==> src/rtl/color_scan_scheduler.sv <==
// Request-driven colour scan for a TCS3200-style sensor: steps through the red, blue,
// green and clear filters, lets each settle, counts cs_out rising edges per window.
module color_scan_scheduler #(
    parameter int WINDOW_CYC = 240,
    parameter int SETTLE_CYC = 8,
    parameter int CNT_W      = 10
) (
    input  logic             clk,
    input  logic             reset,
    input  logic             start,
    input  logic             cs_out,
    output logic             S0,
    output logic             S1,
    output logic             S2,
    output logic             S3,
    output logic             OE,
    output logic             busy,
    output logic             done,
    output logic [CNT_W-1:0] red_cnt,
    output logic [CNT_W-1:0] blue_cnt,
    output logic [CNT_W-1:0] green_cnt,
    output logic [CNT_W-1:0] clear_cnt,
    output logic             sat,
    output logic [2:0]       state_dbg_o
);

    typedef enum logic [2:0] {
        IDLE   = 3'd0,
        SETUP  = 3'd1,
        SETTLE = 3'd2,
        COUNT  = 3'd3,
        DONE   = 3'd4
    } state_t;

    localparam int TMR_W = $clog2(WINDOW_CYC + SETTLE_CYC + 1);
    localparam logic [TMR_W-1:0] WIN_LAST    = TMR_W'(WINDOW_CYC - 1);
    localparam logic [TMR_W-1:0] SETTLE_LAST = TMR_W'(SETTLE_CYC - 1);
    localparam logic [CNT_W-1:0] CNT_MAX     = '1;

    state_t           state_q;
    logic [1:0]       idx_q;
    logic [1:0]       sel_q;
    logic [TMR_W-1:0] tmr_q;
    logic [CNT_W-1:0] work_q;
    logic [CNT_W-1:0] work_d;
    logic             sat_work_q;
    logic             sat_q;
    logic             oe_q;
    logic             busy_q;
    logic             done_q;
    logic [2:0]       sync_q;
    logic [CNT_W-1:0] res_q [4];
    logic             cs_rise;
    logic             ovf;

    // Filter select codes in scan order: red, blue, green, clear.
    function automatic logic [1:0] filt_code(input logic [1:0] idx);
        case (idx)
            2'd0:    filt_code = 2'b00;
            2'd1:    filt_code = 2'b01;
            2'd2:    filt_code = 2'b11;
            default: filt_code = 2'b10;
        endcase
    endfunction

    // sync_q[0] may go metastable; sync_q[1] is the first safe sample.
    assign cs_rise = sync_q[1] & ~sync_q[2];
    assign ovf     = cs_rise && (work_q == CNT_MAX);

    always_comb begin
        work_d = work_q;
        if (cs_rise && (work_q != CNT_MAX)) begin
            work_d = work_q + CNT_W'(1);
        end
    end

    always_ff @(posedge clk) begin
        if (reset) begin
            state_q    <= IDLE;
            idx_q      <= 2'd0;
            sel_q      <= 2'b10;
            tmr_q      <= '0;
            work_q     <= '0;
            sat_work_q <= 1'b0;
            sat_q      <= 1'b0;
            oe_q       <= 1'b1;
            busy_q     <= 1'b0;
            done_q     <= 1'b0;
            sync_q     <= 3'b000;
            for (int i = 0; i < 4; i++) begin
                res_q[i] <= '0;
            end
        end else begin
            sync_q <= {sync_q[1:0], cs_out};
            done_q <= 1'b0;
            case (state_q)
                IDLE: begin
                    if (start) begin
                        state_q    <= SETUP;
                        idx_q      <= 2'd0;
                        sel_q      <= filt_code(2'd0);
                        busy_q     <= 1'b1;
                        oe_q       <= 1'b0;
                        sat_work_q <= 1'b0;
                    end
                end
                SETUP: begin
                    tmr_q   <= '0;
                    work_q  <= '0;
                    state_q <= (SETTLE_CYC == 0) ? COUNT : SETTLE;
                end
                SETTLE: begin
                    if (tmr_q == SETTLE_LAST) begin
                        tmr_q   <= '0;
                        state_q <= COUNT;
                    end else begin
                        tmr_q <= tmr_q + TMR_W'(1);
                    end
                end
                COUNT: begin
                    work_q     <= work_d;
                    sat_work_q <= sat_work_q | ovf;
                    if (tmr_q == WIN_LAST) begin
                        // work_d folds in an edge landing on the final window cycle.
                        res_q[idx_q] <= work_d;
                        if (idx_q == 2'd3) begin
                            state_q <= DONE;
                        end else begin
                            idx_q   <= idx_q + 2'd1;
                            sel_q   <= filt_code(idx_q + 2'd1);
                            state_q <= SETUP;
                        end
                    end else begin
                        tmr_q <= tmr_q + TMR_W'(1);
                    end
                end
                DONE: begin
                    done_q  <= 1'b1;
                    sat_q   <= sat_work_q;
                    busy_q  <= 1'b0;
                    oe_q    <= 1'b1;
                    sel_q   <= 2'b10;
                    state_q <= IDLE;
                end
                default: state_q <= IDLE;
            endcase
        end
    end

    assign S0          = 1'b1;
    assign S1          = 1'b0;
    assign S2          = sel_q[1];
    assign S3          = sel_q[0];
    assign OE          = oe_q;
    assign busy        = busy_q;
    assign done        = done_q;
    assign sat         = sat_q;
    assign red_cnt     = res_q[0];
    assign blue_cnt    = res_q[1];
    assign green_cnt   = res_q[2];
    assign clear_cnt   = res_q[3];
    assign state_dbg_o = state_q;

endmodule
==> config.mk <==
export PLATFORM = ihp-sg13g2
export DESIGN_NAME = color_scan_scheduler
export DESIGN_NICKNAME = d
export VERILOG_FILES = /design/src/rtl/color_scan_scheduler.sv
export SDC_FILE = /design/constraint.sdc
export NUM_CORES = 1
export LEC_CHECK = 0
export ABC_AREA = 1
export BUFFER_PORTS_ARGS = -buffer_cell sg13g2_buf_2
export CORE_ASPECT_RATIO = 0.75
export CORE_MARGIN = 25
export CORE_UTILIZATION = 50
export CTS_CLUSTER_SIZE = 4
export DETAILED_ROUTE_END_ITERATION = 6
export PLACE_DENSITY_LB_ADDON = 0.08
export SETUP_SLACK_MARGIN = 0.3
export SLEW_MARGIN = 20
export SYNTH_ARGS = -nofsm -noshare
export SYNTH_HDL_FRONTEND = slang
export SYNTH_SLANG_ARGS = --single-unit
export TNS_END_PERCENT = 5
==> constraint.sdc <==
create_clock -name clk -period 1.85 [get_ports clk]
set_input_delay 0.0925 -clock clk [delete_from_list [all_inputs] [get_ports clk]]
set_output_delay 0.0925 -clock clk [all_outputs]
set_load 0.005 [all_outputs]
==> impl_metrics.ini, run 1 <==
[drt]
first_iter_violations = 157
detail-route-antenna-nets = 0
route.detailed.drc = 0
wl_metal3_um = 6080
top_layer = Metal4
post_drt_wl_per_cell_um = 22.7
wl_um = 12300
vias = 2908
wl_metal2_um = 5960
vias_per_cell = 5.39
dr.pass1.iters = 4
wl_metal4_um = 209

[power]
power_mw = 3.53
p_per_area_nw_per_um2 = 463
leakage_nw = 276
vdd_drop_max_uv = 10400

[min_path]
hold_path_end = res_q[1][1]$_SDFFCE_PN0P_
hp-start = reset
hold_depth = 4
hp-class = input port to flip-flop

[clocking]
cts_sinks = 73
clkLatencyLatePin_ns = 0.33
clk_pin_slew_ns = 0.03
htree_levels = 4
numCtsBuffers = 17
clk_path_buf_depth = 2
cts_root_buffer = buf_4
cts_tree = built

[sta]
timing.fmax_ghz = 0.681
setup_tns_ns = 0
period_minus_slack_ns = 1.47
drv_fanout = 1
finalHoldViolations = 0
layout_setup_ws_ns = 0.382
slew_headroom_pct = 86.8
fin_hold_ws_ns = 0.0782
finalCritPeriodShare_pct = 79.4
tightest_slew_ns = 0.331
drv_slew = 0
finClkSkew_ns = 0.00488
setup_viol_count_final = 0
rsz0062_at_grt = true

[floorplan]
num_rows = 24
fp.dieW_um = 178
die_h_um = 146
fp.coreArea_um2 = 11500
tap_cells = 0
num_io_pins = 55
die-area_um2 = 25900
initial_core_util_pct = 53.1

[setup_path]
required_ns = 2.06
cp-end-kind = flip-flop
crit_path_max_fanout = 7
reg2reg_to = res_q[0][1]$_SDFFCE_PN0P_
cp_data_arrival_time_ns = 1.67
critical_path_class = flip-flop to flip-flop
r2r_slack_ns = 0.38
rr_startpoint = state_dbg_o[2]$_SDFFE_PP0P_
worst-r2r-cell-count = 11
startpoint_type = flip-flop

[cells_and_area]
final_util_pct = 66.3
drive_above_1_share_pct = 17.2
fin_cells = 540
fin_area_um2 = 7620
area_growth_pct = 24.8
antenna_cells = 0
final_nets = 539

[run_status]
run_status = finished with violations
violations = fanout limit

[logic_synthesis]
synth.most_common_cell = nand2_1
ys_dominant_reg_cell = dfrbpq_1
yosys-top-cells-area = dfrbpq_1, nand2_1, o21ai_1
yosys-top-cells-count = nand2_1, dfrbpq_1, o21ai_1
ys_seq_area_share_pct = 58.6
synth_area_um2 = 6110
synth.avg_cell_area_um2 = 16.0
netlist.area_leader.share_pct = 58.6
yosysTopAreaCell = dfrbpq_1
postSynthCellCount = 381
ys_ff_latch = 73
ys_warn_count = 1
synthDistinctLibCells = 27

[place]
placed_cells = 511
gp_congestion = 0.506
io_buffers = 52
dpl-instance-area_um2 = 7130
pre_cts_slack_ns = 0.340
hpwl_um = 9850

[grt]
grt-ovfl-total = 0
grt_pass1_wl_um = 18900
grt_max_degree = 17
grt_pass1_vias = 2968
antenna_found_initial = 0
grt_usage_pct = 6.53

[flow_run]
maxCapViolations = 0
power breakdown:
part           switching [mW]  internal, mW
registers              0.0203          2.18
clock network           0.426         0.662
logic                   0.167        0.0686
critical path, cell delays in order, from the launching register on:
cell      delay (ns)
dfrbpq_1        0.25
nor2_2          0.13
inv_4           0.05
nor2_2          0.11
inv_2           0.07
nor2_2          0.12
nand2_2         0.14
nor2_1          0.13
nor2_2          0.10
buf_1           0.14
nand2_1         0.05
o21ai_1         0.05
how the worst max path moves through the flow:
stage | start | endpoint | cells past startpoint
finish | state_dbg_o[2]$_SDFFE_PP0P_ | res_q[0][1]$_SDFFCE_PN0P_ | 11
global route | state_dbg_o[2]$_SDFFE_PP0P_ | res_q[1][9]$_SDFFCE_PN0P_ | 11
CTS | state_dbg_o[2]$_SDFFE_PP0P_ | res_q[1][6]$_SDFFCE_PN0P_ | 10
detailed placement | state_dbg_o[2]$_SDFFE_PP0P_ | res_q[1][6]$_SDFFCE_PN0P_ | 10
global placement | state_dbg_o[2]$_SDFFE_PP0P_ | res_q[1][8]$_SDFFCE_PN0P_ | 10
floorplan | state_dbg_o[2]$_SDFFE_PP0P_ | res_q[1][0]$_SDFFCE_PN0P_ | 9
final cells by class:
class / count / area [µm²]
fill: 599 / 3870
inverter: 37 / 218
timing repair buffer: 70 / 615
multi-input combinational: 261 / 2240
tie: 75 / 544
sequential: 73 / 3580
clock inverter: 7 / 38.1
clock buffer: 17 / 392
sequential cells by signal, summed over array words and instances, names as in the netlist:
signal	cells
work_q	10
sat	1
busy	1
sync_q	3
tmr_q	8
OE	1
sat_work_q	1
res_q	40
sel_q	2
state_dbg_o	3
idx_q	2
done	1
kinds of logic (layout without fill, tap and decap cells):
group	after synthesis	in the layout	synth area share [%]
flops	73	73	58.6
buf+inv	45	131	4.78
other cells	2	75	0.238
compound gates	61	61	9.09
xor+xnor	4	4	0.951
simple gates	196	196	26.4
cell usage in the layout, fill, tap and decap left out:
master / instances
xor2_1: 1
nand3_1: 21
buf_4: 1
nor2_2: 8
o21ai_1: 36
tielo: 1
nand4_1: 9
nor2b_1: 6
a22oi_1: 1
nand2_1: 96
and3_1: 1
tiehi: 74
nand2_2: 5
nor4_1: 2
inv_1: 39
nand2b_1: 3
buf_8: 16
dlygate4sd3_1: 1
xnor2_1: 3
nor2b_2: 1
inv_2: 3
dfrbpq_1: 73
and2_1: 1
inv_4: 2
nor3_2: 3
buf_1: 15
nor3_1: 12
nor2_1: 28
buf_2: 54
a21oi_1: 24
repair_timing:
item	4_1_cts	5_1_grt
hold endpoints to repair	1	0
endpoints found under the setup margin	0	36
setup buffers	0	4
gates resized for setup	0	5
hold buffers	1	0
per-layer routing:
layer / vias to the layer above / global-route usage (%)
Metal5: - / 0
Metal4: 0 / 0
Metal3: 49 / 12.0
Metal2: 1315 / 14.3
Metal1: 1544 / -
No activity file was read; power rests on OpenSTA's default activity.
==> run 2, diff against run 1 <==
==> constraint.sdc (replaced) <==
create_clock -name clk -period 1.5 [get_ports clk]
set_input_delay 0.075 -clock clk [delete_from_list [all_inputs] [get_ports clk]]
set_output_delay 0.075 -clock clk [all_outputs]
set_load 0.005 [all_outputs]
==> run 2 against run 1 <==
Against the previous run:
- the run still ends with fanout limit unresolved
- setup slack got worse by 0.17 ns
- non-clock buffer count rose by 67
- clock power rose by 24%
- register-to-register slack got worse by 0.17 ns
- hold slack got worse by 0.012 ns
- critical endpoint is now res_q[3][1]$_DFFE_PP_
- cell area rose by 9.8%
- highest routed layer unchanged
- final cell count rose by 12%
- via count rose by 7.0%
- maximum frequency rose by 14%
- critical path type unchanged
==> impl_metrics.ini, run 2 (synthesized netlist as in run 1, its figures left out) <==
[run_status]
run_status = finished with violations
violations = fanout limit

[cells_and_area]
fill_cells = 553
reg_top3 = res_q (40), work_q (10), tmr_q (8)
largest-register = res_q
final_nets = 606
antenna_cells = 0
largest_reg_flops = 40
layout_common_cells = nand2_1, tiehi, buf_1, dfrbpq_1, buf_2
fin_cells = 607
drive_above_1_share_pct = 23.7
area_growth_pct = 37.0
ff_latch_area_um2 = 3610
layout_commonest_cell = nand2_1
multiInputGateArea_um2 = 2320

[clocking]
clk_path_buf_depth = 2
clkLatencyLatePin_ns = 0.33
cts_root_buffer = buf_4
cts_sinks = 73
cts_tree = built
numCtsBuffers = 17
htree_levels = 4
clk_pin_slew_ns = 0.03

[setup_path]
required_ns = 1.70
rr_startpoint = tmr_q[1]$_SDFFE_PP0P_
cp_data_arrival_time_ns = 1.49
startpoint_type = flip-flop
critical_path_class = flip-flop to flip-flop
worst-r2r-cell-count = 9
r2r_slack_ns = 0.21
reg2reg_to = res_q[3][1]$_DFFE_PP_
cp-end-kind = flip-flop
crit_path_max_fanout = 8

[drt]
wl_metal3_um = 6110
wl_metal4_um = 253
route.detailed.drc = 0
wl_metal2_um = 6880
post_drt_wl_per_cell_um = 21.8
detail-route-antenna-nets = 0
vias_per_cell = 5.13
first_iter_violations = 216
vias = 3111
dr.pass1.iters = 4
wl_um = 13200

[sta]
drv_slew = 0
period_minus_slack_ns = 1.29
setup_viol_count_final = 0
drv_fanout = 1
slew_headroom_pct = 88.1
finalHoldViolations = 0
finClkSkew_ns = 0.00484
setup_tns_ns = 0
fin_hold_ws_ns = 0.0662
tightest_slew_ns = 0.298
finalCritPeriodShare_pct = 85.7
timing.fmax_ghz = 0.778
rsz0062_at_grt = true

[power]
leakage_nw = 240
p_per_area_nw_per_um2 = 528
power_mw = 4.42
vdd_drop_max_uv = 9340

[floorplan]
die-area_um2 = 25900
num_io_pins = 55
fp.coreArea_um2 = 11500
tap_cells = 0
die_h_um = 146
initial_core_util_pct = 53.1
num_rows = 24
fp.dieW_um = 178

[min_path]
hold_depth = 4
hp-start = reset
hp-class = input port to flip-flop
hold_path_end = res_q[3][4]$_DFFE_PP_

[flow_run]
maxCapViolations = 0

[grt]
grt-ovfl-total = 0
grt_max_degree = 17
grt_pass1_vias = 3045
grt_usage_pct = 6.84
grt_pass1_wl_um = 20000
antenna_found_initial = 0

[place]
io_buffers = 52
hpwl_um = 9510
gp_congestion = 0.506
placed_cells = 518
-- run 2: timing repair --
item                                    in CTS  in global routing
hold buffers                                 2                  0
endpoints found under the setup margin      56                 62
gates resized for setup                     30                 22
pin swaps                                   12                 20
endpoints found under the hold margin        5                  0
setup buffers                               25                 38
-- run 2: worst max-delay path by stage --
stage | from | endpoint | slack (ns) | depth (start not counted)
after detailed placement | tmr_q[5]$_SDFFE_PP0P_ | res_q[0][3]$_SDFFCE_PN0P_ | 0.12 | 10
final | tmr_q[1]$_SDFFE_PP0P_ | res_q[3][1]$_DFFE_PP_ | 0.21 | 9
after global routing | state_dbg_o[1]$_SDFFE_PP0P_ | tmr_q[3]$_SDFFE_PP0P_ | 0.11 | 9
after floorplan | state_dbg_o[2]$_SDFFE_PP0P_ | res_q[1][0]$_SDFFCE_PN0P_ | 0.31 | 9
after CTS | tmr_q[2]$_SDFFE_PP0P_ | res_q[1][9]$_SDFFCE_PN0P_ | 0.25 | 10
after global placement | tmr_q[0]$_SDFFE_PP0P_ | res_q[0][2]$_SDFFCE_PN0P_ | 0.14 | 10
-- run 2: cell type report --
type / count / area share, %
flip-flops and latches: 73 / 43.1
multi-input cells: 261 / 27.7
repair buffers: 137 / 14.8
tie cells: 75 / 6.50
clock buffers: 17 / 4.68
inverters: 37 / 2.75
clock inverters: 7 / 0.455
-- run 2: routing by layer --
metal / part of all wire, % / GRT usage (%)
Metal4: 1.9 / 0
Metal3: 46 / 11.6
Metal5: 0 / 0
Metal2: 52 / 16.2
-- run 2: stage by stage --
| stage | cell area, µm² | worst slack [ns] | util, % |
|---|---|---|---|
| floorplan | 6640 | 0.308 | - |
| global placement | 7190 | 0.139 | 62.6 |
| detailed placement | 7190 | 0.115 | 62.6 |
| CTS | 8000 | 0.251 | 69.6 |
| global route | 8370 | 0.114 | 72.8 |
| finish | 8370 | 0.214 | 72.8 |
-- run 2: worst max-delay path, stage by stage (launching register included) --
cell,delay (ns)
dfrbpq_2,0.19
nand3_1,0.12
nor2_2,0.09
nand2_2,0.08
buf_1,0.10
nor3_2,0.15
nor2_1,0.09
buf_2,0.13
buf_4,0.11
o21ai_1,0.09
-- run 2: power breakdown --
group	switching, mW	total, mW	internal [mW]
logic	0.229	0.347	0.118
clock network	0.532	1.35	0.817
registers	0.0233	2.72	2.70
total	0.784	4.42	3.63
==> run 3, diff against run 2 <==
--- a/config.mk
+++ b/config.mk
@@ -5,7 +5,6 @@
 export SDC_FILE = /design/constraint.sdc
 export NUM_CORES = 1
 export LEC_CHECK = 0
-export ABC_AREA = 1
 export BUFFER_PORTS_ARGS = -buffer_cell sg13g2_buf_2
 export CORE_ASPECT_RATIO = 0.75
 export CORE_MARGIN = 25
==> run 3 against run 2 <==
Against the previous run:
- the run still ends with fanout limit unresolved
- area after synthesis up 3.3%
- setup slack worse by 0.0070 ns
- non-clock buffer count down 6
- die area up 2.3%
- critical path type unchanged
- largest cell class unchanged
- highest routed layer unchanged
==> impl_metrics.ini, run 3 <==
[logic_synthesis]
synth.avg_cell_area_um2 = 17.4
postSynthCellCount = 362
synth.most_common_cell = dfrbpq_1
yosysTopAreaCell = dfrbpq_1
netlist.area_leader.share_pct = 56.7
yosys-top-cells-area = dfrbpq_1, o21ai_1, nand3_1
ys_ff_latch = 73
synth_area_um2 = 6310
synthDistinctLibCells = 33
ys_seq_area_share_pct = 56.7
yosys-top-cells-count = dfrbpq_1, o21ai_1, nand3_1
ys_warn_count = 1
ys_dominant_reg_cell = dfrbpq_1

[drt]
vias_per_cell = 5.55
wl_um = 13700
detail-route-antenna-nets = 0
vias = 3155
post_drt_wl_per_cell_um = 24.2
dr.pass1.iters = 4
first_iter_violations = 185
route.detailed.drc = 0

[grt]
grt_usage_pct = 7.12
grt_pass1_wl_um = 21000
antenna_found_initial = 0
grt-ovfl-total = 0
grt_pass1_vias = 3242
use_metal3_pct = 13.1
grt_max_degree = 17
use_metal2_pct = 15.6
grtUsagemetal4_pct = 0
gr-max-usage-layer = Metal2

[sta]
finalCritPeriodShare_pct = 86.2
fin_hold_ws_ns = 0.267
finClkSkew_ns = 0.00590
setup_tns_ns = 0
drv_fanout = 1
setup_viol_count_final = 0
period_minus_slack_ns = 1.29
finalHoldViolations = 0
slew_headroom_pct = 88.0
timing.fmax_ghz = 0.773
tightest_slew_ns = 0.300
drv_slew = 0
rsz0062_at_grt = true

[run_status]
violations = fanout limit
run_status = finished with violations

[cells_and_area]
drive_above_1_share_pct = 20.6
area_growth_pct = 31.6
layout_commonest_cell = tiehi
antenna_cells = 0
largest-register = res_q
fin_cells = 568
largest_reg_flops = 40
final_nets = 567
layout_common_cells = tiehi, dfrbpq_1, buf_2, o21ai_1, buf_1
fin_area_um2 = 8310
reg_top3 = res_q (40), work_q (10), tmr_q (8)

[power]
vdd_drop_max_uv = 6440
leakage_nw = 290
p_per_area_nw_per_um2 = 509
power_mw = 4.23

[place]
gp_congestion = 0.495
hpwl_um = 9970
io_buffers = 52
dpl-instance-area_um2 = 7340
placed_cells = 502

[flow_run]
maxCapViolations = 0

[floorplan]
tap_cells = 0
die_h_um = 147
fp.dieW_um = 180
num_io_pins = 55
fp.coreArea_um2 = 12200
initial_core_util_pct = 51.7
num_rows = 25
die-area_um2 = 26500

[clocking]
clk_pin_slew_ns = 0.04
cts_sinks = 73
cts_tree = built
clkLatencyLatePin_ns = 0.34
htree_levels = 4
numCtsBuffers = 17
cts_root_buffer = buf_4
clk_path_buf_depth = 2

[setup_path]
crit_path_max_fanout = 6
required_ns = 1.71
cp_data_arrival_time_ns = 1.51
critical_path_class = flip-flop to flip-flop
cp-end-kind = flip-flop
startpoint_type = flip-flop

[min_path]
hp-class = flip-flop to flip-flop
-- run 3: changes by cell type in the layout (fill, tap and decap cells not counted), moves of 13 or more --
cell,delta
buf_1,-16
inv_1,-17
nand2_1,-56
nand2_2,-13
nand3_1,+24
o21ai_1,+24
-- run 3: final cells by class --
class                   count  area, µm²
repair buffers            131       1210
clock inverters             7       38.1
clock buffers              17        392
multi-input cells         253       2470
tie cells                  75        544
inverters                  12       65.3
flip-flops and latches     73       3590
fillers                   591       3900
-- run 3: report_power, final --
group / internal [mW] / switching (mW)
sequential: 2.66 / 0.0101
combinational: 0.0549 / 0.125
clock: 0.818 / 0.562
-- run 3: path summary, 6_finish.rpt --
check	cells past startpoint	slack (ns)	startpoint	end
setup / recovery	9	0.21	state_dbg_o[2]$_SDFFE_PP0P_	res_q[1][0]$_SDFFCE_PN0P_
hold / removal	1	0.27	sync_q[0]$_SDFF_PP0_	sync_q[1]$_SDFF_PP0_
setup reg to reg	9	0.21	state_dbg_o[2]$_SDFFE_PP0P_	res_q[1][0]$_SDFFCE_PN0P_
hold reg to reg	1	0.27	sync_q[0]$_SDFF_PP0_	sync_q[1]$_SDFF_PP0_
-- run 3: through the flow --
step / utilization, % / worst slack (ns)
after CTS: 65.7 / 0.231
after global placement: 60.1 / 0.0838
final: 68.1 / 0.207
after floorplan: - / 0.388
after detailed placement: 60.1 / 0.0697
after global routing: 68.1 / 0.132
-- run 3: logic make-up (layout without fill, tap and decap cells) --
family	count (synthesis)	after routing	share of synthesized area (%)
buffers and inverters	34	167	5.03
xor gates and xnor gates	8	8	1.84
muxes	4	4	1.15
AOI/OAI and AO/OA	79	79	11.6
other	2	75	0.230
DFF	73	73	56.7
and+or+nand+nor	162	162	23.5
-- run 3: critical path, stage by stage, from the launching register on --
cell and delay (ns):
dfrbpq_2 0.20, nand3b_1 0.15, buf_2 0.12, nor4_2 0.19, buf_1 0.12, nand3_1 0.08
buf_4 0.11, buf_2 0.10, nand3_1 0.06, o21ai_1 0.05
-- run 3: repair_timing --
item                                   CTS  global route
cloned                                   0             0
setup endpoints to repair               53            64
endpoints found under the hold margin    7             0
setup buffers                           20            19
hold buffers                             3             0
pin swaps                               18            16
resized for setup                       11            29
-- run 3: per-layer routing --
metal,wire (µm),share of wire (%),vias up
Metal4,373,2.7,0
Metal1,-,-,1652
Metal2,6610,48,1423
Metal3,6770,49,80
Metal5,0,0,-
